Note: the PDK is modified. The flow below ran on IHP SG13G2 with a modified .lib file, in which the cells' delays, pin capacitances and power were randomly rescaled. The results are therefore not those of the original IHP SG13G2. The other PDK files (.lef, .gds, wire RC) are unchanged.

[src/rtl/dm_access_pkg.sv]
// Shared definitions for the data-memory access controller: op codes, FSM states,
// stack-pointer commands and the debug view of the controller.
package dm_access_pkg;

  localparam logic [2:0] OP_NOP   = 3'd0;
  localparam logic [2:0] OP_LOAD  = 3'd1;
  localparam logic [2:0] OP_STORE = 3'd2;
  localparam logic [2:0] OP_PUSH  = 3'd3;
  localparam logic [2:0] OP_POP   = 3'd4;
  localparam logic [2:0] OP_SETSP = 3'd5;

  // Wide enough for DM_LAT-2 with DM_LAT up to 7.
  localparam int LAT_CNT_W = 3;

  typedef enum logic [1:0] {
    ST_IDLE  = 2'd0,
    ST_ISSUE = 2'd1,
    ST_WAIT  = 2'd2,
    ST_RESP  = 2'd3
  } state_t;

  typedef enum logic [1:0] {
    SP_HOLD = 2'd0,
    SP_DEC  = 2'd1,
    SP_INC  = 2'd2,
    SP_LOAD = 2'd3
  } sp_cmd_t;

  typedef struct packed {
    state_t state;
    logic   sp_full;
    logic   sp_empty;
  } dbg_t;

endpackage

[src/rtl/dm_sp_unit.sv]
// Architectural stack pointer: holds, pre-decrements, post-increments or loads SP and
// reports the full/empty compares used by the controller's guard (STACK_GUARD_EN).
module dm_sp_unit
  import dm_access_pkg::*;
#(
  parameter int             SP_W     = 16,
  parameter logic [SP_W-1:0] SP_TOP   = 16'hFFFF,
  parameter logic [SP_W-1:0] SP_LIMIT = 16'hFE00
) (
  input  logic            clk,
  input  logic            rst_n,
  input  sp_cmd_t         i_cmd,
  input  logic [SP_W-1:0] i_load_val,
  output logic [SP_W-1:0] o_sp_cur,
  output logic [SP_W-1:0] o_sp_dec,
  output logic            o_full,
  output logic            o_empty
);

  logic [SP_W-1:0] r_sp;
  logic [SP_W-1:0] w_sp_dec;
  logic [SP_W-1:0] w_sp_inc;

  // Modulo 2^SP_W arithmetic: wrap is intentional when the guard is not built in.
  assign w_sp_dec = r_sp - 1'b1;
  assign w_sp_inc = r_sp + 1'b1;

  always_ff @(posedge clk) begin
    if (!rst_n) begin
      r_sp <= SP_TOP;
    end else begin
      case (i_cmd)
        SP_DEC:  r_sp <= w_sp_dec;
        SP_INC:  r_sp <= w_sp_inc;
        SP_LOAD: r_sp <= i_load_val;
        default: r_sp <= r_sp;
      endcase
    end
  end

  assign o_sp_cur = r_sp;
  assign o_sp_dec = w_sp_dec;
  assign o_full   = (r_sp == SP_LIMIT);
  assign o_empty  = (r_sp == SP_TOP);

endmodule

[src/rtl/dm_access_ctrl.sv]
// Data-memory access sequencer: one op at a time, one-cycle DM strobes, read capture.
// Optional stack overflow/underflow rejection is built when STACK_GUARD_EN is defined.
module dm_access_ctrl
  import dm_access_pkg::*;
#(
  parameter int              DATA_W   = 16,
  parameter int              ADDR_W   = 9,
  parameter int              SP_W     = 16,
  parameter logic [SP_W-1:0] SP_TOP   = 16'hFFFF,
  parameter logic [SP_W-1:0] SP_LIMIT = 16'hFE00,
  parameter int              DM_LAT   = 1
) (
  input  logic              clk,
  input  logic              rst_n,
  input  logic              op_valid,
  output logic              op_ready,
  input  logic [2:0]        op_code,
  input  logic [ADDR_W-1:0] op_addr,
  input  logic [DATA_W-1:0] op_data,
  output logic              load,
  output logic              store,
  output logic              push,
  output logic              pop,
  output logic [ADDR_W-1:0] address,
  output logic [SP_W-1:0]   sp,
  output logic [DATA_W-1:0] rez,
  input  logic [DATA_W-1:0] data_out,
  output logic              rd_valid,
  output logic [DATA_W-1:0] rd_data,
  output logic [SP_W-1:0]   sp_cur,
  output logic              stack_ovf,
  output logic              stack_unf,
  output dbg_t              dbg
);

  // Handshake: an op transfers on a rising edge where op_valid & op_ready are both high;
  // op_ready is high only in IDLE, so the requester simply holds its op until then.

  localparam logic [LAT_CNT_W-1:0] WAIT_INIT =
    (DM_LAT > 1) ? LAT_CNT_W'(DM_LAT - 2) : '0;

  state_t                r_state;
  logic                  r_is_read;
  logic [LAT_CNT_W-1:0]  r_cnt;
  logic                  r_load, r_store, r_push, r_pop;
  logic [ADDR_W-1:0]     r_address;
  logic [SP_W-1:0]       r_sp;
  logic [DATA_W-1:0]     r_rez;
  logic                  r_rd_valid;
  logic [DATA_W-1:0]     r_rd_data;
  logic                  r_ovf, r_unf;

  logic                  w_accept;
  logic                  w_full, w_empty;
  logic                  w_push_rej, w_pop_rej;
  logic [SP_W-1:0]       w_sp_cur, w_sp_dec;
  sp_cmd_t               w_sp_cmd;

  assign op_ready = (r_state == ST_IDLE);
  assign w_accept = op_valid & op_ready;

`ifdef STACK_GUARD_EN
  assign w_push_rej = (op_code == OP_PUSH) & w_full;
  assign w_pop_rej  = (op_code == OP_POP)  & w_empty;
`else
  assign w_push_rej = 1'b0;
  assign w_pop_rej  = 1'b0;
`endif

  always_comb begin
    w_sp_cmd = SP_HOLD;
    if (w_accept) begin
      case (op_code)
        OP_PUSH:  w_sp_cmd = w_push_rej ? SP_HOLD : SP_DEC;
        OP_POP:   w_sp_cmd = w_pop_rej  ? SP_HOLD : SP_INC;
        OP_SETSP: w_sp_cmd = SP_LOAD;
        default:  w_sp_cmd = SP_HOLD;
      endcase
    end
  end

  dm_sp_unit #(
    .SP_W     (SP_W),
    .SP_TOP   (SP_TOP),
    .SP_LIMIT (SP_LIMIT)
  ) u_sp (
    .clk        (clk),
    .rst_n      (rst_n),
    .i_cmd      (w_sp_cmd),
    .i_load_val (op_data[SP_W-1:0]),
    .o_sp_cur   (w_sp_cur),
    .o_sp_dec   (w_sp_dec),
    .o_full     (w_full),
    .o_empty    (w_empty)
  );

  always_ff @(posedge clk) begin
    if (!rst_n) begin
      r_state    <= ST_IDLE;
      r_is_read  <= 1'b0;
      r_cnt      <= '0;
      r_load     <= 1'b0;
      r_store    <= 1'b0;
      r_push     <= 1'b0;
      r_pop      <= 1'b0;
      r_address  <= '0;
      r_sp       <= '0;
      r_rez      <= '0;
      r_rd_valid <= 1'b0;
      r_rd_data  <= '0;
      r_ovf      <= 1'b0;
      r_unf      <= 1'b0;
    end else begin
      r_load     <= 1'b0;
      r_store    <= 1'b0;
      r_push     <= 1'b0;
      r_pop      <= 1'b0;
      r_rd_valid <= 1'b0;
      r_ovf      <= 1'b0;
      r_unf      <= 1'b0;
      case (r_state)
        ST_IDLE: begin
          if (w_accept) begin
            case (op_code)
              OP_LOAD: begin
                r_address <= op_addr;
                r_load    <= 1'b1;
                r_is_read <= 1'b1;
                r_state   <= ST_ISSUE;
              end
              OP_STORE: begin
                r_address <= op_addr;
                r_rez     <= op_data;
                r_store   <= 1'b1;
                r_is_read <= 1'b0;
                r_state   <= ST_ISSUE;
              end
              OP_PUSH: begin
                if (w_push_rej) begin
                  r_ovf <= 1'b1;
                end else begin
                  r_sp      <= w_sp_dec;
                  r_rez     <= op_data;
                  r_push    <= 1'b1;
                  r_is_read <= 1'b0;
                  r_state   <= ST_ISSUE;
                end
              end
              OP_POP: begin
                if (w_pop_rej) begin
                  r_unf <= 1'b1;
                end else begin
                  r_sp      <= w_sp_cur;
                  r_pop     <= 1'b1;
                  r_is_read <= 1'b1;
                  r_state   <= ST_ISSUE;
                end
              end
              default: r_state <= ST_IDLE;
            endcase
          end
        end
        ST_ISSUE: begin
          if (!r_is_read) begin
            r_state <= ST_IDLE;
          end else if (DM_LAT > 1) begin
            r_cnt   <= WAIT_INIT;
            r_state <= ST_WAIT;
          end else begin
            r_state <= ST_RESP;
          end
        end
        ST_WAIT: begin
          if (r_cnt == '0) r_state <= ST_RESP;
          else             r_cnt   <= r_cnt - 1'b1;
        end
        ST_RESP: begin
          // data_out is valid exactly in this cycle; rd_valid follows one cycle later.
          r_rd_data  <= data_out;
          r_rd_valid <= 1'b1;
          r_state    <= ST_IDLE;
        end
        default: r_state <= ST_IDLE;
      endcase
    end
  end

  assign load      = r_load;
  assign store     = r_store;
  assign push      = r_push;
  assign pop       = r_pop;
  assign address   = r_address;
  assign sp        = r_sp;
  assign rez       = r_rez;
  assign rd_valid  = r_rd_valid;
  assign rd_data   = r_rd_data;
  assign sp_cur    = w_sp_cur;
  assign stack_ovf = r_ovf;
  assign stack_unf = r_unf;

  assign dbg.state    = r_state;
  assign dbg.sp_full  = w_full;
  assign dbg.sp_empty = w_empty;

endmodule

[config.mk]
export PLATFORM = ihp-sg13g2
export DESIGN_NAME = dm_access_ctrl
export DESIGN_NICKNAME = d
export VERILOG_FILES = /design/src/rtl/dm_access_pkg.sv /design/src/rtl/dm_sp_unit.sv /design/src/rtl/dm_access_ctrl.sv
export SDC_FILE = /design/constraint.sdc
export NUM_CORES = 1
export LEC_CHECK = 0
export BUFFER_PORTS_ARGS = -buffer_cell sg13g2_buf_2
export CORE_AREA = 25 25 161 164
export DETAILED_ROUTE_END_ITERATION = 12
export DIE_AREA = 0 0 186 189
export LIB_FILES = /design/modified/sg13g2_stdcell_typ_1p20V_25C.lib
export PLACE_DENSITY = 0.74
export SLEW_MARGIN = 0
export SYNTH_ARGS = -nofsm -noshare
export SYNTH_HDL_FRONTEND = slang
export SYNTH_SLANG_ARGS = --single-unit
[constraint.sdc]
create_clock -name clk -period 1 [get_ports clk]
set_clock_uncertainty 0.05 [all_clocks]
set_input_delay 0.15 -clock clk [delete_from_list [all_inputs] [get_ports clk]]
set_output_delay 0.15 -clock clk [all_outputs]
set_load 0.005 [all_outputs]
[ihp-sg13g2_excerpts/config.mk]
# From ihp-sg13g2/config.mk (excerpt)
# The design's config.mk overrides what is set with ?=.
export DONT_USE_CELLS += \
sg13g2_lgcp_1 \
sg13g2_sighold \
sg13g2_slgcp_1 \
sg13g2_dfrbp_2
export MIN_ROUTING_LAYER    ?= Metal2
export MAX_ROUTING_LAYER    ?= Metal5
[ihp-sg13g2_excerpts/tech.lef]
# From ihp-sg13g2/lef/sg13g2_tech.lef (excerpt)
LAYER Metal1
  TYPE ROUTING ;
  DIRECTION HORIZONTAL ;
  PITCH 0.42 ;
  WIDTH 0.16 ;
END Metal1
LAYER Metal2
  TYPE ROUTING ;
  DIRECTION VERTICAL ;
  PITCH 0.48 ;
  WIDTH 0.20 ;
END Metal2
LAYER Metal3
  TYPE ROUTING ;
  DIRECTION HORIZONTAL ;
  PITCH 0.42 ;
  WIDTH 0.20 ;
END Metal3
LAYER Metal4
  TYPE ROUTING ;
  DIRECTION VERTICAL ;
  PITCH 0.48 ;
  WIDTH 0.20 ;
END Metal4
LAYER Metal5
  TYPE ROUTING ;
  DIRECTION HORIZONTAL ;
  PITCH 0.42 ;
  WIDTH 0.20 ;
END Metal5
# From ihp-sg13g2/lef/sg13g2_stdcell.lef (excerpt)
SITE CoreSite
  CLASS CORE ;
  SIZE 0.48 BY 3.78 ;
END CoreSite
[ihp-sg13g2_excerpts/setRC.tcl]
# From ihp-sg13g2/setRC.tcl (excerpt)
# Resistance in kohm and capacitance in pF, per um of wire. Final timing uses extracted values instead.
set_layer_rc -layer Metal2 -resistance 2.53519E-03 -capacitance 1.69121E-04
set_layer_rc -layer Metal3 -resistance 1.54329E-03 -capacitance 1.82832E-04
set_layer_rc -layer Metal4 -resistance 6.31424E-04 -capacitance 1.66454E-04
set_layer_rc -layer Metal5 -resistance 6.84051E-04 -capacitance 8.57431E-05
set_wire_rc -signal -resistance 2.07259E-03 -capacitance 1.73072E-04
set_wire_rc -clock -resistance 2.48603E-03 -capacitance 1.44812E-04
[ihp-sg13g2_excerpts/modified/cells.lib]
/* Modified .lib (not the original IHP SG13G2 values) */
/* Excerpt of the modified library that the flow read. It holds, for a selection of cell families,
   the type with the most total area after synthesis of the first run. Some cells of the worst setup
   path after layout of the first run are included. Delay tables are given for some arcs of that
   path, cut to the rows and columns near its slews and loads. The other tables are samples, cut to
   their first index points. Everything else is left out. */
/* /design/modified/sg13g2_stdcell_typ_1p20V_25C.lib (modified) */
library (sg13g2_stdcell_typ_1p20V_25C) {
  delay_model : table_lookup;
  capacitive_load_unit (1,pf);
  leakage_power_unit : "1pW";
  time_unit : "1ns";
  voltage_unit : "1V";
  nom_voltage : 1.2;
  power_lut_template (POWER_7x7ds1) {
    variable_1 : input_transition_time;
    variable_2 : total_output_net_capacitance;
  }
  lu_table_template (TIMING_DELAY_7x7ds1) {
    variable_1 : input_net_transition;
    variable_2 : total_output_net_capacitance;
  }
  power_lut_template (passive_POWER_7x1ds1) {
    variable_1 : input_transition_time;
  }
  cell (sg13g2_a21oi_1) {
    area : 9.072;
    cell_leakage_power : 151.11;
    pin (Y) {
      direction : "output";
      function : "!((A1*A2)+B1)";
      max_capacitance : 0.3;
      timing () {
        related_pin : "A1";
        timing_sense : negative_unate;
        timing_type : combinational;
        cell_rise (TIMING_DELAY_7x7ds1) {
          index_1 ("0.0186, 0.0966");
          index_2 ("0.001, 0.0234");
          values ( \
            "0.0309607, 0.117944", \
            "0.0479475, 0.139367" \
          );
        }
      }
      internal_power () {
        related_pin : "B1";
        rise_power (POWER_7x7ds1) {
          index_1 ("0.0186, 0.0966, 0.174");
          index_2 ("0.001, 0.0234, 0.039");
          values ( \
            "0.00209454, 0.00251245, 0.00247389", \
            "0.00203902, 0.00228001, 0.00232487", \
            "0.00218285, 0.00220851, 0.00226409" \
          );
        }
      }
    }
    pin (A1) {
      direction : "input";
      capacitance : 0.00355643;
    }
    pin (A2) {
      direction : "input";
      capacitance : 0.0035984;
    }
    pin (B1) {
      direction : "input";
      capacitance : 0.00339638;
    }
  }
  cell (sg13g2_and2_1) {
    area : 9.072;
    cell_leakage_power : 216.048;
    pin (X) {
      direction : "output";
      function : "(A*B)";
      max_capacitance : 0.3;
      timing () {
        related_pin : "A";
        timing_sense : positive_unate;
        timing_type : combinational;
        cell_rise (TIMING_DELAY_7x7ds1) {
          index_1 ("0.0186, 0.0966, 0.174");
          index_2 ("0.001, 0.0234");
          values ( \
            "0.0358006, 0.0729443", \
            "0.0531831, 0.0908523", \
            "0.0645899, 0.102705" \
          );
        }
      }
    }
    pin (A) {
      direction : "input";
      capacitance : 0.00244086;
    }
    pin (B) {
      direction : "input";
      capacitance : 0.00243468;
    }
  }
  cell (sg13g2_buf_1) {
    area : 7.2576;
    cell_leakage_power : 174.301;
    pin (X) {
      direction : "output";
      function : "A";
      max_capacitance : 0.3;
    }
    pin (A) {
      direction : "input";
      capacitance : 0.00194652;
    }
  }
  cell (sg13g2_buf_2) {
    area : 9.072;
    pin (X) {
      direction : "output";
      function : "A";
      max_capacitance : 0.6;
      timing () {
        related_pin : "A";
        timing_sense : positive_unate;
        timing_type : combinational;
        cell_rise (TIMING_DELAY_7x7ds1) {
          index_1 ("0.0186, 0.0966, 0.174");
          index_2 ("0.001, 0.0468, 0.078");
          values ( \
            "0.0398085, 0.0896034, 0.120677", \
            "0.066391, 0.116953, 0.147992", \
            "0.0835904, 0.135205, 0.166291" \
          );
        }
      }
    }
    pin (A) {
      direction : "input";
      capacitance : 0.00225256;
    }
  }
  cell (sg13g2_dfrbpq_1) {
    area : 48.9888;
    cell_leakage_power : 1107.82;
    pin (Q) {
      direction : "output";
      function : "IQ";
      max_capacitance : 0.3;
    }
    pin (CLK) {
      direction : "input";
      capacitance : 0.00299125;
      internal_power () {
        rise_power (passive_POWER_7x1ds1) {
          index_1 ("0.0186, 0.0966");
          values ( \
            "0.0130352, 0.0125794" \
          );
        }
      }
    }
    pin (D) {
      direction : "input";
      capacitance : 0.00153319;
    }
    pin (RESET_B) {
      direction : "input";
      capacitance : 0.00549359;
    }
    ff (IQ,IQN) {
      clear : "RESET_B'";
      clocked_on : "CLK";
      next_state : "D";
    }
  }
  cell (sg13g2_dfrbpq_2) {
    area : 50.8032;
    pin (Q) {
      direction : "output";
      function : "IQ";
      max_capacitance : 0.6;
      timing () {
        related_pin : "CLK";
        timing_sense : non_unate;
        timing_type : rising_edge;
        cell_fall (TIMING_DELAY_7x7ds1) {
          index_1 ("0.0186, 0.0966");
          index_2 ("0.001, 0.0468");
          values ( \
            "0.158456, 0.217711", \
            "0.194154, 0.25334" \
          );
        }
      }
    }
    pin (CLK) {
      direction : "input";
      capacitance : 0.00300138;
    }
    pin (D) {
      direction : "input";
      capacitance : 0.00153714;
    }
    pin (RESET_B) {
      direction : "input";
      capacitance : 0.00554118;
    }
    ff (IQ,IQN) {
      clear : "RESET_B'";
      clocked_on : "CLK";
      next_state : "D";
    }
  }
  cell (sg13g2_inv_1) {
    area : 5.4432;
    cell_leakage_power : 175.149;
    pin (Y) {
      direction : "output";
      function : "!(A)";
      max_capacitance : 0.3;
      timing () {
        related_pin : "A";
        timing_sense : negative_unate;
        timing_type : combinational;
        cell_rise (TIMING_DELAY_7x7ds1) {
          index_1 ("0.0186, 0.0966, 0.174");
          index_2 ("0.001, 0.0234, 0.039");
          values ( \
            "0.0108993, 0.0449954, 0.0679126", \
            "0.0211117, 0.0675109, 0.0913413", \
            "0.0262134, 0.0853459, 0.111956" \
          );
        }
      }
    }
    pin (A) {
      direction : "input";
      capacitance : 0.00321154;
    }
  }
  cell (sg13g2_mux2_1) {
    area : 18.144;
    cell_leakage_power : 396.606;
    pin (X) {
      direction : "output";
      function : "(!S*A0)+(S*A1)";
      max_capacitance : 0.3;
      timing () {
        related_pin : "A0";
        timing_sense : positive_unate;
        timing_type : combinational;
        cell_rise (TIMING_DELAY_7x7ds1) {
          index_1 ("0.0186, 0.0966, 0.174");
          index_2 ("0.001, 0.0234, 0.039");
          values ( \
            "0.0567666, 0.107509, 0.139404", \
            "0.0822841, 0.133266, 0.16523", \
            "0.0996486, 0.151272, 0.183339" \
          );
        }
      }
    }
    pin (A0) {
      direction : "input";
      capacitance : 0.00269713;
    }
    pin (A1) {
      direction : "input";
      capacitance : 0.00279807;
    }
    pin (S) {
      direction : "input";
      capacitance : 0.0048988;
    }
  }
  cell (sg13g2_nand3_1) {
    area : 9.072;
    cell_leakage_power : 197.909;
    pin (Y) {
      direction : "output";
      function : "!(A*B*C)";
      max_capacitance : 0.3;
      timing () {
        related_pin : "C";
        timing_sense : negative_unate;
        timing_type : combinational;
        cell_fall (TIMING_DELAY_7x7ds1) {
          index_1 ("0.0186, 0.0966, 0.174");
          index_2 ("0.001, 0.0234");
          values ( \
            "0.0308616, 0.103957", \
            "0.0447622, 0.120832", \
            "0.0539401, 0.135099" \
          );
        }
      }
      internal_power () {
        related_pin : "C";
        rise_power (POWER_7x7ds1) {
          index_1 ("0.0186, 0.0966");
          index_2 ("0.001, 0.0234");
          values ( \
            "0.00260777, 0.00262099", \
            "0.00237236, 0.00250268" \
          );
        }
      }
    }
    pin (A) {
      direction : "input";
      capacitance : 0.00239021;
    }
    pin (B) {
      direction : "input";
      capacitance : 0.00249788;
    }
    pin (C) {
      direction : "input";
      capacitance : 0.00247271;
    }
  }
  cell (sg13g2_nor3_1) {
    area : 9.072;
    cell_leakage_power : 143.577;
    pin (Y) {
      direction : "output";
      function : "!(A+B+C)";
      max_capacitance : 0.3;
    }
    pin (A) {
      direction : "input";
      capacitance : 0.00270988;
    }
    pin (B) {
      direction : "input";
      capacitance : 0.00272003;
    }
    pin (C) {
      direction : "input";
      capacitance : 0.00260888;
    }
  }
  cell (sg13g2_nor3_2) {
    area : 16.3296;
    pin (Y) {
      direction : "output";
      function : "!(A+B+C)";
      max_capacitance : 0.6;
      timing () {
        related_pin : "C";
        timing_sense : negative_unate;
        timing_type : combinational;
        cell_rise (TIMING_DELAY_7x7ds1) {
          index_1 ("0.0186, 0.0966");
          index_2 ("0.001, 0.0468, 0.078");
          values ( \
            "0.044909, 0.24592, 0.379036", \
            "0.0674416, 0.274354, 0.408165" \
          );
        }
      }
    }
    pin (A) {
      direction : "input";
      capacitance : 0.00518372;
    }
    pin (B) {
      direction : "input";
      capacitance : 0.00517662;
    }
    pin (C) {
      direction : "input";
      capacitance : 0.00501466;
    }
  }
  cell (sg13g2_nor4_2) {
    area : 21.7728;
    pin (Y) {
      direction : "output";
      function : "!(A+B+C+D)";
      max_capacitance : 0.6;
      timing () {
        related_pin : "A";
        timing_sense : negative_unate;
        timing_type : combinational;
        cell_rise (TIMING_DELAY_7x7ds1) {
          index_1 ("0.0186, 0.0966");
          index_2 ("0.001, 0.0468");
          values ( \
            "0.107868, 0.374531", \
            "0.13256, 0.399756" \
          );
        }
      }
    }
    pin (A) {
      direction : "input";
      capacitance : 0.00518299;
    }
    pin (B) {
      direction : "input";
      capacitance : 0.00514544;
    }
    pin (C) {
      direction : "input";
      capacitance : 0.00510485;
    }
    pin (D) {
      direction : "input";
      capacitance : 0.00498057;
    }
  }
  cell (sg13g2_o21ai_1) {
    area : 9.072;
    cell_leakage_power : 188.694;
    pin (Y) {
      direction : "output";
      function : "!((A1+A2)*B1)";
      max_capacitance : 0.3;
      timing () {
        related_pin : "A1";
        timing_sense : negative_unate;
        timing_type : combinational;
        cell_rise (TIMING_DELAY_7x7ds1) {
          index_1 ("0.0186, 0.0966");
          index_2 ("0.001, 0.0234");
          values ( \
            "0.0367628, 0.122995", \
            "0.0524416, 0.140818" \
          );
        }
      }
    }
    pin (A1) {
      direction : "input";
      capacitance : 0.00428187;
    }
    pin (A2) {
      direction : "input";
      capacitance : 0.00424256;
    }
    pin (B1) {
      direction : "input";
      capacitance : 0.00407623;
    }
  }
  cell (sg13g2_or4_1) {
    area : 14.5152;
    cell_leakage_power : 271.799;
    pin (X) {
      direction : "output";
      function : "(A+B+C+D)";
      max_capacitance : 0.3;
      timing () {
        related_pin : "A";
        timing_sense : positive_unate;
        timing_type : combinational;
        cell_rise (TIMING_DELAY_7x7ds1) {
          index_1 ("0.0186, 0.0966");
          index_2 ("0.001, 0.0234, 0.039");
          values ( \
            "0.0452585, 0.091918, 0.121522", \
            "0.0741221, 0.120679, 0.150293" \
          );
        }
      }
    }
    pin (A) {
      direction : "input";
      capacitance : 0.00320893;
    }
    pin (B) {
      direction : "input";
      capacitance : 0.00309647;
    }
    pin (C) {
      direction : "input";
      capacitance : 0.00305584;
    }
    pin (D) {
      direction : "input";
      capacitance : 0.00295404;
    }
  }
  cell (sg13g2_tiehi) {
    area : 7.2576;
    cell_leakage_power : 81.8732;
    pin (L_HI) {
      direction : "output";
      function : "1";
    }
  }
  cell (sg13g2_xnor2_1) {
    area : 14.5152;
    cell_leakage_power : 409.011;
    pin (Y) {
      direction : "output";
      function : "!(A^B)";
      max_capacitance : 0.3;
      timing () {
        related_pin : "A";
        timing_sense : non_unate;
        timing_type : combinational;
        cell_rise (TIMING_DELAY_7x7ds1) {
          index_1 ("0.0186, 0.0966, 0.174");
          index_2 ("0.001, 0.0234, 0.039");
          values ( \
            "0.0364454, 0.124898, 0.185152", \
            "0.0548983, 0.146451, 0.206949", \
            "0.0663616, 0.165066, 0.226087" \
          );
        }
      }
    }
    pin (A) {
      direction : "input";
      capacitance : 0.00708346;
    }
    pin (B) {
      direction : "input";
      capacitance : 0.00641127;
    }
  }
}
The following results are with the modified .lib, not the original.
; ---- The excerpt's cells in the synthesized netlist of the first run
[synth_cell_usage]
columns = lib_cell, n, area_um2
row1 = dfrbpq_1, 84, 4115.1
row2 = a21oi_1, 62, 562.5
row3 = nand3_1, 44, 399.2
row4 = o21ai_1, 39, 353.8
row5 = mux2_1, 16, 290.3
row6 = buf_1, 33, 239.5
row7 = nor3_1, 25, 226.8
row8 = and2_1, 19, 172.4
row9 = buf_2, 18, 163.3
row10 = xnor2_1, 11, 159.7
row11 = nor3_2, 8, 130.6
row12 = nor4_2, 5, 108.9
row13 = inv_1, 14, 76.2
row14 = or4_1, 4, 58.1
row15 = tiehi, 1, 7.3
row16 = other types (24), 182, 1946.5
row17 = all cells, 565, 9009.9

; ---- Slew, load and delay along the final worst setup path of the first run
; Extracted parasitics: loads include the wires, and delays are computed at the effective capacitance, not at the whole load.
[layout_launch]
path_kind = reg2out
launch_clock_arrival_ns = 0.2098
[layout_arcs]
columns = lib_cell, arc, edges, wire_delay_in_ns, in_slew_ns, load_cap_pF, cell_delay_ns
row1 = dfrbpq_2, CLK->Q, rise->fall, 0.0000, 0.0233, 0.0158, 0.1797
row2 = nor4_2, A->Y, fall->rise, 0.0002, 0.0352, 0.0134, 0.1856
row3 = buf_2, A->X, rise->rise, 0.0003, 0.1637, 0.0068, 0.0878
row4 = nand3_1, C->Y, rise->fall, 0.0001, 0.0228, 0.0135, 0.0724
row5 = nor3_2, C->Y, fall->rise, 0.0002, 0.0705, 0.0063, 0.0835
row6 = buf_2, A->X, rise->rise, 0.0001, 0.0790, 0.0104, 0.0707
[layout_capture]
arrival_ns = 0.8904
t_required_ns = 0.8000
setup_slack_ns = -0.0904

The following results are with the modified .lib, not the original.
==> impl_metrics.xml, run 1 <==
<?xml version="1.0" encoding="UTF-8"?>
<metrics>
  <group name="run_status">
    <metric name="run_status" unit="">finished, violations left</metric>
    <metric name="violations" unit="">max-fanout violations, negative setup slack</metric>
  </group>
  <group name="power_and_ir_drop">
    <metric name="power.share.sequential" unit="%">59.4</metric>
    <metric name="worst_ir_drop_vdd" unit="uV">11200</metric>
    <metric name="power.density_cell_area" unit="mW/mm^2">778</metric>
    <metric name="p_int" unit="uW">7760</metric>
    <metric name="power.switching" unit="uW">1490</metric>
    <metric name="p_leak" unit="uW">0.732</metric>
    <metric name="switching_share" unit="%">16.1</metric>
    <metric name="clock_power_share" unit="%">29.3</metric>
    <metric name="comb_power_share" unit="%">11.3</metric>
  </group>
  <group name="yosys">
    <metric name="ys_ff_latch" unit="">84</metric>
    <metric name="yosys.area.top_type_share" unit="%">45.7</metric>
    <metric name="synth_top_cells_by_area" unit="">dfrbpq_1, a21oi_1, nand3_1, nand2_1, o21ai_1</metric>
    <metric name="synthesis.instances" unit="">565</metric>
    <metric name="post_synth_instance_area" unit="sq mm">0.00901</metric>
    <metric name="synthDominantAreaCellType" unit="">dfrbpq_1</metric>
    <metric name="synthesis.area_per_instance" unit="sq um">15.9</metric>
    <metric name="yosysWarnings" unit="">1</metric>
    <metric name="seq_area_frac_synth" unit="%">45.7</metric>
    <metric name="yosys.cell_types.count" unit="">39</metric>
  </group>
  <group name="die">
    <metric name="start_util" unit="%">48.9</metric>
    <metric name="tap_cells" unit="">0</metric>
    <metric name="fp.dieArea" unit="sq mm">0.0352</metric>
    <metric name="num_io_pins" unit="">132</metric>
    <metric name="floorplan.core_area" unit="sq mm">0.0184</metric>
    <metric name="fp.dieH" unit="um">189</metric>
    <metric name="rows" unit="">36</metric>
    <metric name="floorplan.die.width" unit="um">186</metric>
  </group>
  <group name="critical_path">
    <metric name="critical_path_type" unit="">register to primary output</metric>
    <metric name="timing.critical_path.from" unit="">u_sp.o_sp_cur[3]</metric>
    <metric name="path_depth_of_the_worst_reg2reg_path" unit="">8</metric>
    <metric name="cp-end-kind" unit="">primary output</metric>
    <metric name="arrival" unit="ns">0.89</metric>
    <metric name="worst_r2r_src" unit="">u_sp.o_sp_cur[6]</metric>
    <metric name="cp-endpoint" unit="">dbg[1]</metric>
    <metric name="timing.rr.end" unit="">u_sp.o_sp_cur[13]</metric>
    <metric name="cp_data_required_time" unit="ns">0.80</metric>
    <metric name="cp-start-kind" unit="">register</metric>
    <metric name="regToRegSetupSlack" unit="ns">-0.07</metric>
    <metric name="path_max_fanout" unit="">3</metric>
  </group>
  <group name="cells_and_area">
    <metric name="final_nets" unit="">918</metric>
    <metric name="multi_input_comb_area" unit="sq mm">0.00411</metric>
    <metric name="finish.utilization" unit="%">64.6</metric>
    <metric name="n_antenna_cell" unit="">0</metric>
    <metric name="stdcell_area" unit="sq mm">0.0119</metric>
    <metric name="areaGrowthSynthToFinish" unit="%">32.0</metric>
    <metric name="layout.filler_cells" unit="">949</metric>
    <metric name="final_layout_size_suffix_gt1_share" unit="%">26.0</metric>
    <metric name="reg_area" unit="sq mm">0.00413</metric>
  </group>
  <group name="clocking">
    <metric name="h-tree-depth" unit="">4</metric>
    <metric name="number_of_clock_buffers_inserted_by_tritoncts" unit="">17</metric>
    <metric name="tritoncts" unit="">done</metric>
    <metric name="clock_tree.buffer_depth" unit="">2</metric>
    <metric name="clockRootBuffer" unit="">buf_4</metric>
    <metric name="clock_pin_slew_reported_for_the_worst_setup_and_hold_paths_after_clock_tree_synthesis" unit="ns">0.02</metric>
    <metric name="cts_num_sinks" unit="">84</metric>
    <metric name="worstSkewPairLatency" unit="ns">0.21</metric>
  </group>
  <group name="placement">
    <metric name="buffer_ports.inserted" unit="">129</metric>
    <metric name="postPlaceCellArea" unit="sq mm">0.0108</metric>
    <metric name="gp_routability_congestion" unit="">0.572</metric>
    <metric name="detailedPlacementHpwl" unit="mm">17.7</metric>
    <metric name="post-place-ws" unit="ns">0.00851</metric>
  </group>
  <group name="timing">
    <metric name="worstMarginPinSlew" unit="ns">0.205</metric>
    <metric name="fmax" unit="GHz">0.917</metric>
    <metric name="period_minus_slack" unit="ns">1.09</metric>
    <metric name="period_share" unit="%">109</metric>
    <metric name="slew_hr" unit="%">91.8</metric>
    <metric name="finalHoldViolations" unit="">0</metric>
    <metric name="setup_viol" unit="">9</metric>
    <metric name="post-route-worst-setup-slack" unit="ns">-0.0904</metric>
    <metric name="finalMaxSlewViolations" unit="">0</metric>
    <metric name="fanout_violations" unit="">1</metric>
    <metric name="grt_setup_unrepaired" unit="">yes</metric>
  </group>
  <group name="flow_run">
    <metric name="cap_viol_max_count" unit="">0</metric>
  </group>
  <group name="drt">
    <metric name="detail_route.wirelength" unit="mm">22.6</metric>
    <metric name="detail_route.drc_violations" unit="">0</metric>
    <metric name="routed-via-count" unit="">5069</metric>
    <metric name="detailedRoute.firstPassIterationCount" unit="">4</metric>
    <metric name="drt-wirelength-per-cell" unit="um">25.7</metric>
    <metric name="antenna_violating_nets_post_route" unit="">0</metric>
    <metric name="avgViaCountPerCell" unit="">5.75</metric>
    <metric name="drt_iter0_drc" unit="">334</metric>
  </group>
  <group name="grt">
    <metric name="grt.overflow.total" unit="">0</metric>
    <metric name="grt_pass1_wl" unit="mm">33.7</metric>
    <metric name="antenna_found_initial" unit="">0</metric>
    <metric name="first_global_vias" unit="">4976</metric>
    <metric name="grt_max_degree" unit="">17</metric>
    <metric name="globalRouteTotalUtil" unit="%">8.39</metric>
  </group>
  <group name="min_path">
    <metric name="worst_hold_path_type" unit="">input port to register</metric>
  </group>
</metrics>
[metal layers]
layer / share of wire (%) / global-route usage (%) / wire length, um / vias to the layer above
Metal4: 4.6 / 0.126 / 1030 / 2
Metal5: 0.035 / 0 / 8 / -
Metal3: 42 / 12.8 / 9590 / 197
Metal2: 53 / 21.5 / 12000 / 2314
Metal1: - / - / - / 2556
[state kept, by name, summed over array words and instances, names as in the netlist]
signal,flops
rd_data,16
rez,16
sp,16
u_sp.o_sp_cur,16
address,9
r_cnt,3
r_state,2
load,1
pop,1
push,1
r_is_read,1
rd_valid,1
store,1
[worst min-delay path by stage]
stage / cells past startpoint / slack, ns / end / from
finish: 3 / 0.01 / rd_data[0] / data_out[0]
global route: 3 / 0.0008 / rd_data[0] / data_out[0]
CTS: 3 / 0.002 / rd_data[10] / data_out[10]
detailed placement: 2 / 0.19 / rd_data[13] / rd_data[13]
global placement: 2 / 0.18 / rd_data[14] / rd_data[14]
floorplan: 2 / 0.18 / rd_data[11] / data_out[11]
[cell usage in the layout (no fill, tap or decap), types with 24 or more instances in the layout]
cell      netlist  layout
a21oi_1        62      61
buf_1          33      96
buf_2          18     157
dfrbpq_1       84      74
inv_1          14      26
nand2_1        54      52
nand3_1        44      44
nor2_1         26      24
o21ai_1        39      39
tiehi           1      84
[logic make-up (layout without fill, tap and decap cells)]
kind of cell / Yosys count / in the layout / share of synthesized area [%]
xor+xnor: 14 / 14 / 2.26
buf+inv: 84 / 316 / 9.91
simple gates: 239 / 239 / 25.2
other cells: 2 / 86 / 0.161
flops: 84 / 84 / 45.7
mux: 16 / 16 / 3.22
compound gates: 126 / 126 / 13.6
[critical path, stage by stage (launching register included)]
cell and delay (ns):
dfrbpq_2 0.18, nor4_2 0.19, buf_2 0.09, nand3_1 0.07
nor3_2 0.08, buf_2 0.07
[Yosys cell counts]
cell	instances
dfrbpq_1	84
a21oi_1	62
nand2_1	54
nand3_1	44
o21ai_1	39
buf_1	33
nor2_1	26
nor3_1	25
and2_1	19
buf_2	18
mux2_1	16
inv_1	14
xnor2_1	11
a22oi_1	10
buf_8	10
nand2b_1	10
a21o_1	9
nor4_1	9
nand4_1	8
nor3_2	8
a221oi_1	6
or2_1	6
buf_4	5
nor2b_1	5
nor4_2	5
or3_1	4
or4_1	4
nand3b_1	3
xor2_1	3
and3_1	2
and4_1	2
buf_16	2
inv_2	2
or4_2	2
and4_2	1
nor2b_2	1
or2_2	1
tiehi	1
tielo	1
[power by group through the flow]
stage	Clock [uW]	Combinational [uW]	Sequential (uW)
after floorplan	0	603	5530
after global placement	0	907	5530
after detailed placement	0	916	5530
after CTS	2760	993	5500
after global routing	2890	1140	5510
final	2710	1050	5500
[what timing repair did]
action / CTS / global route
gates resized for setup: 32 / 26
setup endpoints to repair: 3 / 29
setup buffers: 16 / 15
hold buffers: 7 / 4
pin swaps: 13 / 21
endpoints found under the hold margin: 7 / 4
[cell type report]
| type | count | area share, % |
|---|---|---|
| multi-input combinational | 395 | 34.6 |
| timing repair buffer | 271 | 20.8 |
| clock inverter | 12 | 0.549 |
| tie | 86 | 5.25 |
| inverter | 16 | 0.763 |
| clock buffer | 17 | 3.29 |
| sequential | 84 | 34.7 |
[through the flow]
| stage | setup TNS (ns) | cells | power, uW | hold WS [ns] |
|---|---|---|---|---|
| 2_1_floorplan | 0 | 649 | 6130 | 0.177 |
| 3_3_place_gp | 0 | 814 | 6430 | 0.184 |
| 3_5_place_dp | 0 | 814 | 6450 | 0.187 |
| 4_1_cts | -0.522 | 866 | 9250 | 0.00156 |
| 5_1_grt | -1.27 | 881 | 9540 | 0.000772 |
| 6_report | -0.407 | 881 | 9260 | 0.0148 |
(Power assumes the default switching activity.)
==> run 2: changes to the inputs <==
--- a/config.mk
+++ b/config.mk
@@ -5,12 +5,14 @@
 export SDC_FILE = /design/constraint.sdc
 export NUM_CORES = 1
 export LEC_CHECK = 0
+export ABC_AREA = 1
+export ABC_CLOCK_PERIOD_IN_PS = 1000
 export BUFFER_PORTS_ARGS = -buffer_cell sg13g2_buf_2
-export CORE_AREA = 25 25 161 164
+export CORE_AREA = 25 25 160 163
 export DETAILED_ROUTE_END_ITERATION = 12
-export DIE_AREA = 0 0 186 189
+export DIE_AREA = 0 0 185 188
 export LIB_FILES = /design/modified/sg13g2_stdcell_typ_1p20V_25C.lib
-export PLACE_DENSITY = 0.74
+export PLACE_DENSITY = 0.84
 export SLEW_MARGIN = 0
 export SYNTH_ARGS = -nofsm -noshare
 export SYNTH_HDL_FRONTEND = slang
The following results are with the modified .lib, not the original.
==> impl_metrics.xml, run 2 <==
<?xml version="1.0" encoding="UTF-8"?>
<metrics>
  <group name="cells_and_area">
    <metric name="final_layout_size_suffix_gt1_share" unit="%">20.8</metric>
    <metric name="areaGrowthSynthToFinish" unit="%">31.2</metric>
    <metric name="finish.utilization" unit="%">63.8</metric>
    <metric name="n_antenna_cell" unit="">0</metric>
    <metric name="reg_area" unit="sq mm">0.00412</metric>
    <metric name="final_nets" unit="">1015</metric>
    <metric name="multi_input_comb_area" unit="sq mm">0.00369</metric>
    <metric name="layout.cells.most_common_list" unit="">buf_2, inv_1, nand2_1</metric>
    <metric name="final_std_cells_w_o_fill" unit="">978</metric>
    <metric name="layout.filler_cells" unit="">1017</metric>
    <metric name="layout_commonest_cell" unit="">buf_2</metric>
  </group>
  <group name="timing">
    <metric name="finalMaxSlewViolations" unit="">0</metric>
    <metric name="slew_hr" unit="%">93.7</metric>
    <metric name="setup_viol" unit="">11</metric>
    <metric name="period_share" unit="%">109</metric>
    <metric name="finalHoldViolations" unit="">0</metric>
    <metric name="worstMarginPinSlew" unit="ns">0.159</metric>
    <metric name="grt_setup_unrepaired" unit="">yes</metric>
    <metric name="post-route-worst-setup-slack" unit="ns">-0.0929</metric>
    <metric name="fin_setup_tns" unit="ns">-0.384</metric>
    <metric name="period_minus_slack" unit="ns">1.09</metric>
    <metric name="fmax" unit="GHz">0.915</metric>
    <metric name="fanout_violations" unit="">1</metric>
  </group>
  <group name="critical_path">
    <metric name="cp-end-kind" unit="">primary output</metric>
    <metric name="arrival" unit="ns">0.89</metric>
    <metric name="cp-start-kind" unit="">register</metric>
    <metric name="cp_data_required_time" unit="ns">0.80</metric>
    <metric name="path_max_fanout" unit="">2</metric>
    <metric name="critical_path_type" unit="">register to primary output</metric>
  </group>
  <group name="clocking">
    <metric name="clock_pin_slew_reported_for_the_worst_setup_and_hold_paths_after_clock_tree_synthesis" unit="ns">0.02</metric>
    <metric name="clockRootBuffer" unit="">buf_4</metric>
    <metric name="h-tree-depth" unit="">4</metric>
    <metric name="number_of_clock_buffers_inserted_by_tritoncts" unit="">17</metric>
    <metric name="worstSkewPairLatency" unit="ns">0.21</metric>
    <metric name="tritoncts" unit="">done</metric>
    <metric name="cts_num_sinks" unit="">84</metric>
    <metric name="clock_tree.buffer_depth" unit="">2</metric>
  </group>
  <group name="placement">
    <metric name="detailedPlacementHpwl" unit="mm">16.5</metric>
    <metric name="dpl.cell_count" unit="">911</metric>
    <metric name="buffer_ports.inserted" unit="">129</metric>
    <metric name="gp_routability_congestion" unit="">0.554</metric>
  </group>
  <group name="yosys">
    <metric name="dominantRegCellSynth" unit="">dfrbpq_1</metric>
    <metric name="synthesis.area_per_instance" unit="sq um">13.2</metric>
    <metric name="post_synth_instance_area" unit="sq mm">0.00889</metric>
    <metric name="synthesis.instances" unit="">673</metric>
    <metric name="yosys.cell_count.top_type" unit="">nand2_1</metric>
    <metric name="seq_area_frac_synth" unit="%">46.3</metric>
    <metric name="yosysWarnings" unit="">1</metric>
    <metric name="yosys.cell_types.count" unit="">21</metric>
    <metric name="ys_ff_latch" unit="">84</metric>
    <metric name="synth_top_cells_by_count" unit="">nand2_1, inv_1, nand2b_1</metric>
    <metric name="synthDominantAreaCellType" unit="">dfrbpq_1</metric>
    <metric name="yosys.area.top_type_share" unit="%">46.3</metric>
    <metric name="synth_top_cells_by_area" unit="">dfrbpq_1, nand2_1, nand2b_1, nand3_1, inv_1</metric>
  </group>
  <group name="drt">
    <metric name="avgViaCountPerCell" unit="">4.98</metric>
    <metric name="drt-wirelength-per-cell" unit="um">21.2</metric>
    <metric name="route.metal4.wl" unit="um">911</metric>
    <metric name="antenna_violating_nets_post_route" unit="">0</metric>
    <metric name="routed-wl-metal3" unit="mm">8.62</metric>
    <metric name="drt_iter0_drc" unit="">311</metric>
    <metric name="metal2_length" unit="mm">11.2</metric>
    <metric name="detail_route.wirelength" unit="mm">20.7</metric>
    <metric name="routed-via-count" unit="">4866</metric>
    <metric name="detailedRoute.firstPassIterationCount" unit="">4</metric>
    <metric name="detail_route.drc_violations" unit="">0</metric>
  </group>
  <group name="die">
    <metric name="tap_cells" unit="">0</metric>
    <metric name="fp.dieArea" unit="sq mm">0.0348</metric>
    <metric name="floorplan.core_area" unit="sq mm">0.0183</metric>
    <metric name="floorplan.die.width" unit="um">185</metric>
    <metric name="rows" unit="">36</metric>
    <metric name="num_io_pins" unit="">132</metric>
    <metric name="fp.dieH" unit="um">188</metric>
    <metric name="start_util" unit="%">48.6</metric>
  </group>
  <group name="power_and_ir_drop">
    <metric name="p_leak" unit="uW">0.753</metric>
    <metric name="power.share.sequential" unit="%">59.1</metric>
    <metric name="clock_power_share" unit="%">28.5</metric>
    <metric name="worst_ir_drop_vdd" unit="uV">19000</metric>
    <metric name="switching_share" unit="%">16.1</metric>
    <metric name="p_int" unit="uW">7890</metric>
    <metric name="power.density_cell_area" unit="mW/mm^2">807</metric>
    <metric name="comb_power_share" unit="%">12.4</metric>
    <metric name="power.switching" unit="uW">1520</metric>
  </group>
  <group name="flow_run">
    <metric name="cap_viol_max_count" unit="">0</metric>
  </group>
  <group name="grt">
    <metric name="first_global_vias" unit="">4854</metric>
    <metric name="globalRouteTotalUtil" unit="%">7.98</metric>
    <metric name="grt.metal3_usage" unit="%">12.2</metric>
    <metric name="busiest_layer" unit="">Metal2</metric>
    <metric name="grt_pass1_wl" unit="mm">31.7</metric>
    <metric name="grt_use_metal2" unit="%">20.3</metric>
    <metric name="grt.overflow.total" unit="">0</metric>
    <metric name="antenna_found_initial" unit="">0</metric>
    <metric name="grt_max_degree" unit="">17</metric>
    <metric name="gr-usage-metal4" unit="%">0.177</metric>
  </group>
  <group name="run_status">
    <metric name="run_status" unit="">finished, violations left</metric>
    <metric name="violations" unit="">max-fanout violations, negative setup slack</metric>
  </group>
  <group name="min_path">
    <metric name="worst_hold_path_type" unit="">input port to register</metric>
  </group>
</metrics>
run 2: kinds of logic after synthesis:
kind of cell	after synthesis	synth area share, %
mux	1	0.204
xor+xnor	1	0.163
other cells	2	0.163
simple gates	351	34.1
buf+inv	177	12.5
compound gates	57	6.63
flops	84	46.3
run 2: metrics by stage:
| stage | total power [uW] | hold slack [ns] | cell area, sq um | setup WS (ns) |
|---|---|---|---|---|
| 2_1_floorplan | 6190 | 0.165 | 9500 | 0.0590 |
| 3_3_place_gp | 6540 | 0.174 | 10800 | 0.0597 |
| 3_5_place_dp | 6560 | 0.180 | 10800 | 0.0255 |
| 4_1_cts | 9410 | 0.00582 | 11500 | -0.0715 |
| 5_1_grt | 9740 | -0.000317 | 11700 | -0.160 |
| 6_report | 9410 | 0.0235 | 11700 | -0.0929 |
run 2: final timing paths:
check	slack, ns	start	cells after the start	end
max	-0.09	u_sp.o_sp_cur[0]	21	dbg[0]
min	0.02	data_out[3]	4	rd_data[3]
max reg2reg	-0.05	u_sp.o_sp_cur[0]	18	u_sp.o_sp_cur[4]
min reg2reg	0.18	r_cnt[2]	2	r_cnt[2]
run 2: timing repair:
| item | 4_1_cts | 5_1_grt |
|---|---|---|
| gates resized for setup | 7 | 23 |
| setup buffers | 32 | 8 |
| pin swaps | 3 | 7 |
| endpoints found under the hold margin | 0 | 5 |
| hold buffers | 0 | 5 |
| endpoints found under the setup margin | 2 | 20 |
run 2: final cells by class:
cell class	count	share of cell area, %
tie	86	5.35
timing repair buffer	233	17.0
multi-input combinational	410	31.7
clock inverter	12	0.560
clock buffer	17	3.36
sequential	84	35.3
inverter	136	6.71
run 2: power by group through the flow:
stage	clock network (uW)	registers (uW)	logic (uW)
floorplan	0	5580	604
global placement	0	5590	945
detailed placement	0	5600	961
CTS	2740	5560	1100
global route	2870	5570	1300
finish	2690	5560	1160
run 2: worst max-delay path, cell delays in order, from the launching register on:
cell and delay [ns]:
dfrbpq_2 0.18, nand2_2 0.04, inv_2 0.02, nand2_2 0.03, inv_2 0.02, nand2_2 0.03
inv_2 0.02, nand2_2 0.03, inv_2 0.01, nand2_2 0.02, inv_2 0.01, nand2_2 0.02
inv_2 0.02, nand2_2 0.03, inv_2 0.01, nand2_2 0.02, inv_2 0.02, nand2_2 0.03
inv_2 0.01, nand3_1 0.05, inv_1 0.02, buf_2 0.05
run 2: layer usage:
metal	part of all wire, %	up-vias
Metal5	0	-
Metal4	4.4	0
Metal3	42	189
Metal2	54	2035
Metal1	-	2642
==> run 3: changes to the inputs <==
--- a/config.mk
+++ b/config.mk
@@ -8,11 +8,12 @@
 export ABC_AREA = 1
 export ABC_CLOCK_PERIOD_IN_PS = 1000
 export BUFFER_PORTS_ARGS = -buffer_cell sg13g2_buf_2
-export CORE_AREA = 25 25 160 163
+export CORE_AREA = 25 25 199 202
+export CTS_BUF_LIST = sg13g2_buf_2
 export DETAILED_ROUTE_END_ITERATION = 12
-export DIE_AREA = 0 0 185 188
+export DIE_AREA = 0 0 224 227
 export LIB_FILES = /design/modified/sg13g2_stdcell_typ_1p20V_25C.lib
-export PLACE_DENSITY = 0.84
+export PLACE_DENSITY = 0.57
 export SLEW_MARGIN = 0
 export SYNTH_ARGS = -nofsm -noshare
 export SYNTH_HDL_FRONTEND = slang
The following results are with the modified .lib, not the original.
==> impl_metrics.xml, run 3 (synthesis results as in run 2) <==
<?xml version="1.0" encoding="UTF-8"?>
<metrics>
  <group name="run_status">
    <metric name="run_status" unit="">finished, violations left</metric>
    <metric name="violations" unit="">max-fanout violations, negative setup slack</metric>
  </group>
  <group name="grt">
    <metric name="grt.overflow.total" unit="">0</metric>
    <metric name="grt_max_degree" unit="">17</metric>
    <metric name="first_global_vias" unit="">5366</metric>
    <metric name="grt_pass1_wl" unit="mm">35.6</metric>
    <metric name="antenna_found_initial" unit="">0</metric>
    <metric name="globalRouteTotalUtil" unit="%">6.18</metric>
  </group>
  <group name="cells_and_area">
    <metric name="final_layout_size_suffix_gt1_share" unit="%">18.8</metric>
    <metric name="final_nets" unit="">1072</metric>
    <metric name="n_antenna_cell" unit="">0</metric>
    <metric name="layout.cells.most_common_list" unit="">buf_2, inv_1, nand2_1</metric>
    <metric name="stdcell_area" unit="sq mm">0.0122</metric>
    <metric name="layout_commonest_cell" unit="">buf_2</metric>
    <metric name="finish.utilization" unit="%">40.5</metric>
    <metric name="areaGrowthSynthToFinish" unit="%">37.2</metric>
  </group>
  <group name="drt">
    <metric name="routed-via-count" unit="">5004</metric>
    <metric name="avgViaCountPerCell" unit="">4.83</metric>
    <metric name="metal2_length" unit="mm">12.7</metric>
    <metric name="drt-wirelength-per-cell" unit="um">22.2</metric>
    <metric name="drt_iter0_drc" unit="">231</metric>
    <metric name="route.top_layer_used" unit="">Metal5</metric>
    <metric name="detail_route.drc_violations" unit="">0</metric>
    <metric name="antenna_violating_nets_post_route" unit="">0</metric>
    <metric name="route.metal4.wl" unit="um">836</metric>
    <metric name="detailedRoute.firstPassIterationCount" unit="">5</metric>
    <metric name="detail_route.wirelength" unit="mm">22.9</metric>
    <metric name="routed-wl-metal3" unit="mm">9.38</metric>
  </group>
  <group name="power_and_ir_drop">
    <metric name="worst_ir_drop_vdd" unit="uV">8030</metric>
    <metric name="power.density_cell_area" unit="mW/mm^2">670</metric>
    <metric name="report.power.total" unit="uW">8180</metric>
    <metric name="p_leak" unit="uW">1.74</metric>
  </group>
  <group name="timing">
    <metric name="grt_setup_unrepaired" unit="">yes</metric>
    <metric name="finalMaxSlewViolations" unit="">0</metric>
    <metric name="slew_hr" unit="%">93.7</metric>
    <metric name="post-route-worst-setup-slack" unit="ns">-0.150</metric>
    <metric name="fanout_violations" unit="">1</metric>
    <metric name="finalHoldViolations" unit="">0</metric>
    <metric name="fin_setup_tns" unit="ns">-0.691</metric>
    <metric name="setup_viol" unit="">13</metric>
    <metric name="fmax" unit="GHz">0.870</metric>
    <metric name="worstMarginPinSlew" unit="ns">0.157</metric>
    <metric name="period_minus_slack" unit="ns">1.15</metric>
    <metric name="period_share" unit="%">115</metric>
  </group>
  <group name="critical_path">
    <metric name="path_depth_of_the_worst_reg2reg_path" unit="">20</metric>
    <metric name="regToRegSetupSlack" unit="ns">-0.15</metric>
    <metric name="arrival" unit="ns">1.23</metric>
    <metric name="slowest_delay" unit="ns">0.19</metric>
    <metric name="critPathMostFrequentCell" unit="">buf_1</metric>
    <metric name="timing.critical_path.cells" unit="">buf_1 -&gt; inv_1 -&gt; nand3_1 -&gt; buf_1 -&gt; buf_1 -&gt; buf_1 -&gt; buf_1 -&gt; buf_1 -&gt; buf_1 -&gt; buf_1 -&gt; buf_1 -&gt; buf_1 -&gt; buf_1 -&gt; nand2_1 -&gt; nand2_2 -&gt; nand2_1 -&gt; o21ai_1 -&gt; a21o_1 -&gt; o21ai_1 -&gt; nand2_1</metric>
    <metric name="timing.critical_path.from" unit="">u_sp.o_sp_cur[1]</metric>
    <metric name="cp-end-kind" unit="">register</metric>
    <metric name="crit_buf_inv" unit="">12</metric>
    <metric name="worst_r2r_src" unit="">u_sp.o_sp_cur[1]</metric>
    <metric name="critical_path.slowest_cell" unit="">dfrbpq_2</metric>
    <metric name="path_max_fanout" unit="">3</metric>
    <metric name="timing.rr.end" unit="">u_sp.o_sp_cur[3]</metric>
    <metric name="cp-start-kind" unit="">register</metric>
    <metric name="cpLargestDelayFamily" unit="">buffers and inverters</metric>
    <metric name="cp_data_required_time" unit="ns">1.08</metric>
    <metric name="critical_path_type" unit="">register to register</metric>
  </group>
  <group name="clocking">
    <metric name="number_of_clock_buffers_inserted_by_tritoncts" unit="">17</metric>
    <metric name="clock_pin_slew_reported_for_the_worst_setup_and_hold_paths_after_clock_tree_synthesis" unit="ns">0.06</metric>
    <metric name="tritoncts" unit="">done</metric>
    <metric name="clock_tree.buffer_depth" unit="">2</metric>
    <metric name="clockRootBuffer" unit="">buf_2</metric>
    <metric name="worstSkewPairLatency" unit="ns">0.24</metric>
    <metric name="h-tree-depth" unit="">4</metric>
    <metric name="cts_num_sinks" unit="">84</metric>
  </group>
  <group name="min_path">
    <metric name="min_to" unit="">r_cnt[2]</metric>
    <metric name="worst_hold_path_type" unit="">register to register</metric>
    <metric name="timing.hold.worst.start" unit="">r_cnt[2]</metric>
    <metric name="worstHoldPathCells" unit="">2</metric>
  </group>
  <group name="die">
    <metric name="fp.dieH" unit="um">227</metric>
    <metric name="floorplan.core_area" unit="sq mm">0.0301</metric>
    <metric name="start_util" unit="%">29.5</metric>
    <metric name="num_io_pins" unit="">132</metric>
    <metric name="rows" unit="">46</metric>
    <metric name="tap_cells" unit="">0</metric>
    <metric name="fp.dieArea" unit="sq mm">0.0508</metric>
    <metric name="floorplan.die.width" unit="um">224</metric>
  </group>
  <group name="placement">
    <metric name="post-place-ws" unit="ns">0.0204</metric>
    <metric name="gp_routability_congestion" unit="">0.516</metric>
    <metric name="buffer_ports.inserted" unit="">129</metric>
    <metric name="postPlaceCellArea" unit="sq mm">0.0109</metric>
    <metric name="detailedPlacementHpwl" unit="mm">17.9</metric>
  </group>
  <group name="flow_run">
    <metric name="cap_viol_max_count" unit="">0</metric>
  </group>
</metrics>
==> run 3: changes by cell type in the layout (fill, tap and decap cells not counted), sizes merged <==
cell	change
dlygate4sd3	+43
buf	+14
==> run 3: worst max path at each step <==
stage | end | slack, ns | cells after the start
2_1_floorplan | u_sp.o_sp_cur[12] | 0.06 | 24
3_3_place_gp | sp[15] | 0.03 | 17
3_5_place_dp | sp[15] | 0.02 | 17
4_1_cts | dbg[0] | -0.13 | 21
5_1_grt | dbg[0] | -0.24 | 21
6_report | u_sp.o_sp_cur[3] | -0.15 | 20
==> run 3: metal layers <==
layer	GRT usage (%)	vias to the layer above
Metal1	-	2753
Metal2	16.1	2125
Metal3	9.29	123
Metal4	0.0861	3
Metal5	0	-
==> run 3: repair_timing <==
item / in CTS / in global routing
gates resized for setup: 10 / 6
setup buffers: 50 / 5
hold buffers: 43 / 5
cloned: 0 / 0
pin swaps: 6 / 6
hold endpoints to repair: 45 / 6
setup endpoints to repair: 2 / 19
==> run 3: report_power, final <==
part           switching (uW)  internal (uW)
sequential               55.0           5460
clock                     822            534
combinational             565            740
total                    1440           6740
==> run 3: metrics by stage <==
step | std cells | hold WS [ns]
after detailed placement | 916 | 0.174
after global routing | 1035 | 0.201
after global placement | 916 | 0.174
final | 1035 | 0.187
after floorplan | 757 | 0.165
after CTS | 1038 | 0.000461
==> run 3: cell type report <==
type	instances	area (sq um)
clock buffers	17	154
clock inverters	12	65.3
fillers	1983	17900
inverters	136	777
multi-input cells	410	3670
flip-flops and latches	84	4120
tie cells	86	624
repair buffers	290	2790
==> run 3: worst reg2reg max path, stage delays in order, from the launching register on <==
cell and delay [ns]:
dfrbpq_2 0.19, buf_1 0.06, inv_1 0.03, nand3_1 0.05, buf_1 0.05, buf_1 0.05, buf_1 0.05, buf_1 0.04
buf_1 0.04, buf_1 0.04, buf_1 0.04, buf_1 0.04, buf_1 0.04, buf_1 0.05, nand2_1 0.02, nand2_2 0.03
nand2_1 0.03, o21ai_1 0.03, a21o_1 0.07, o21ai_1 0.02, nand2_1 0.02
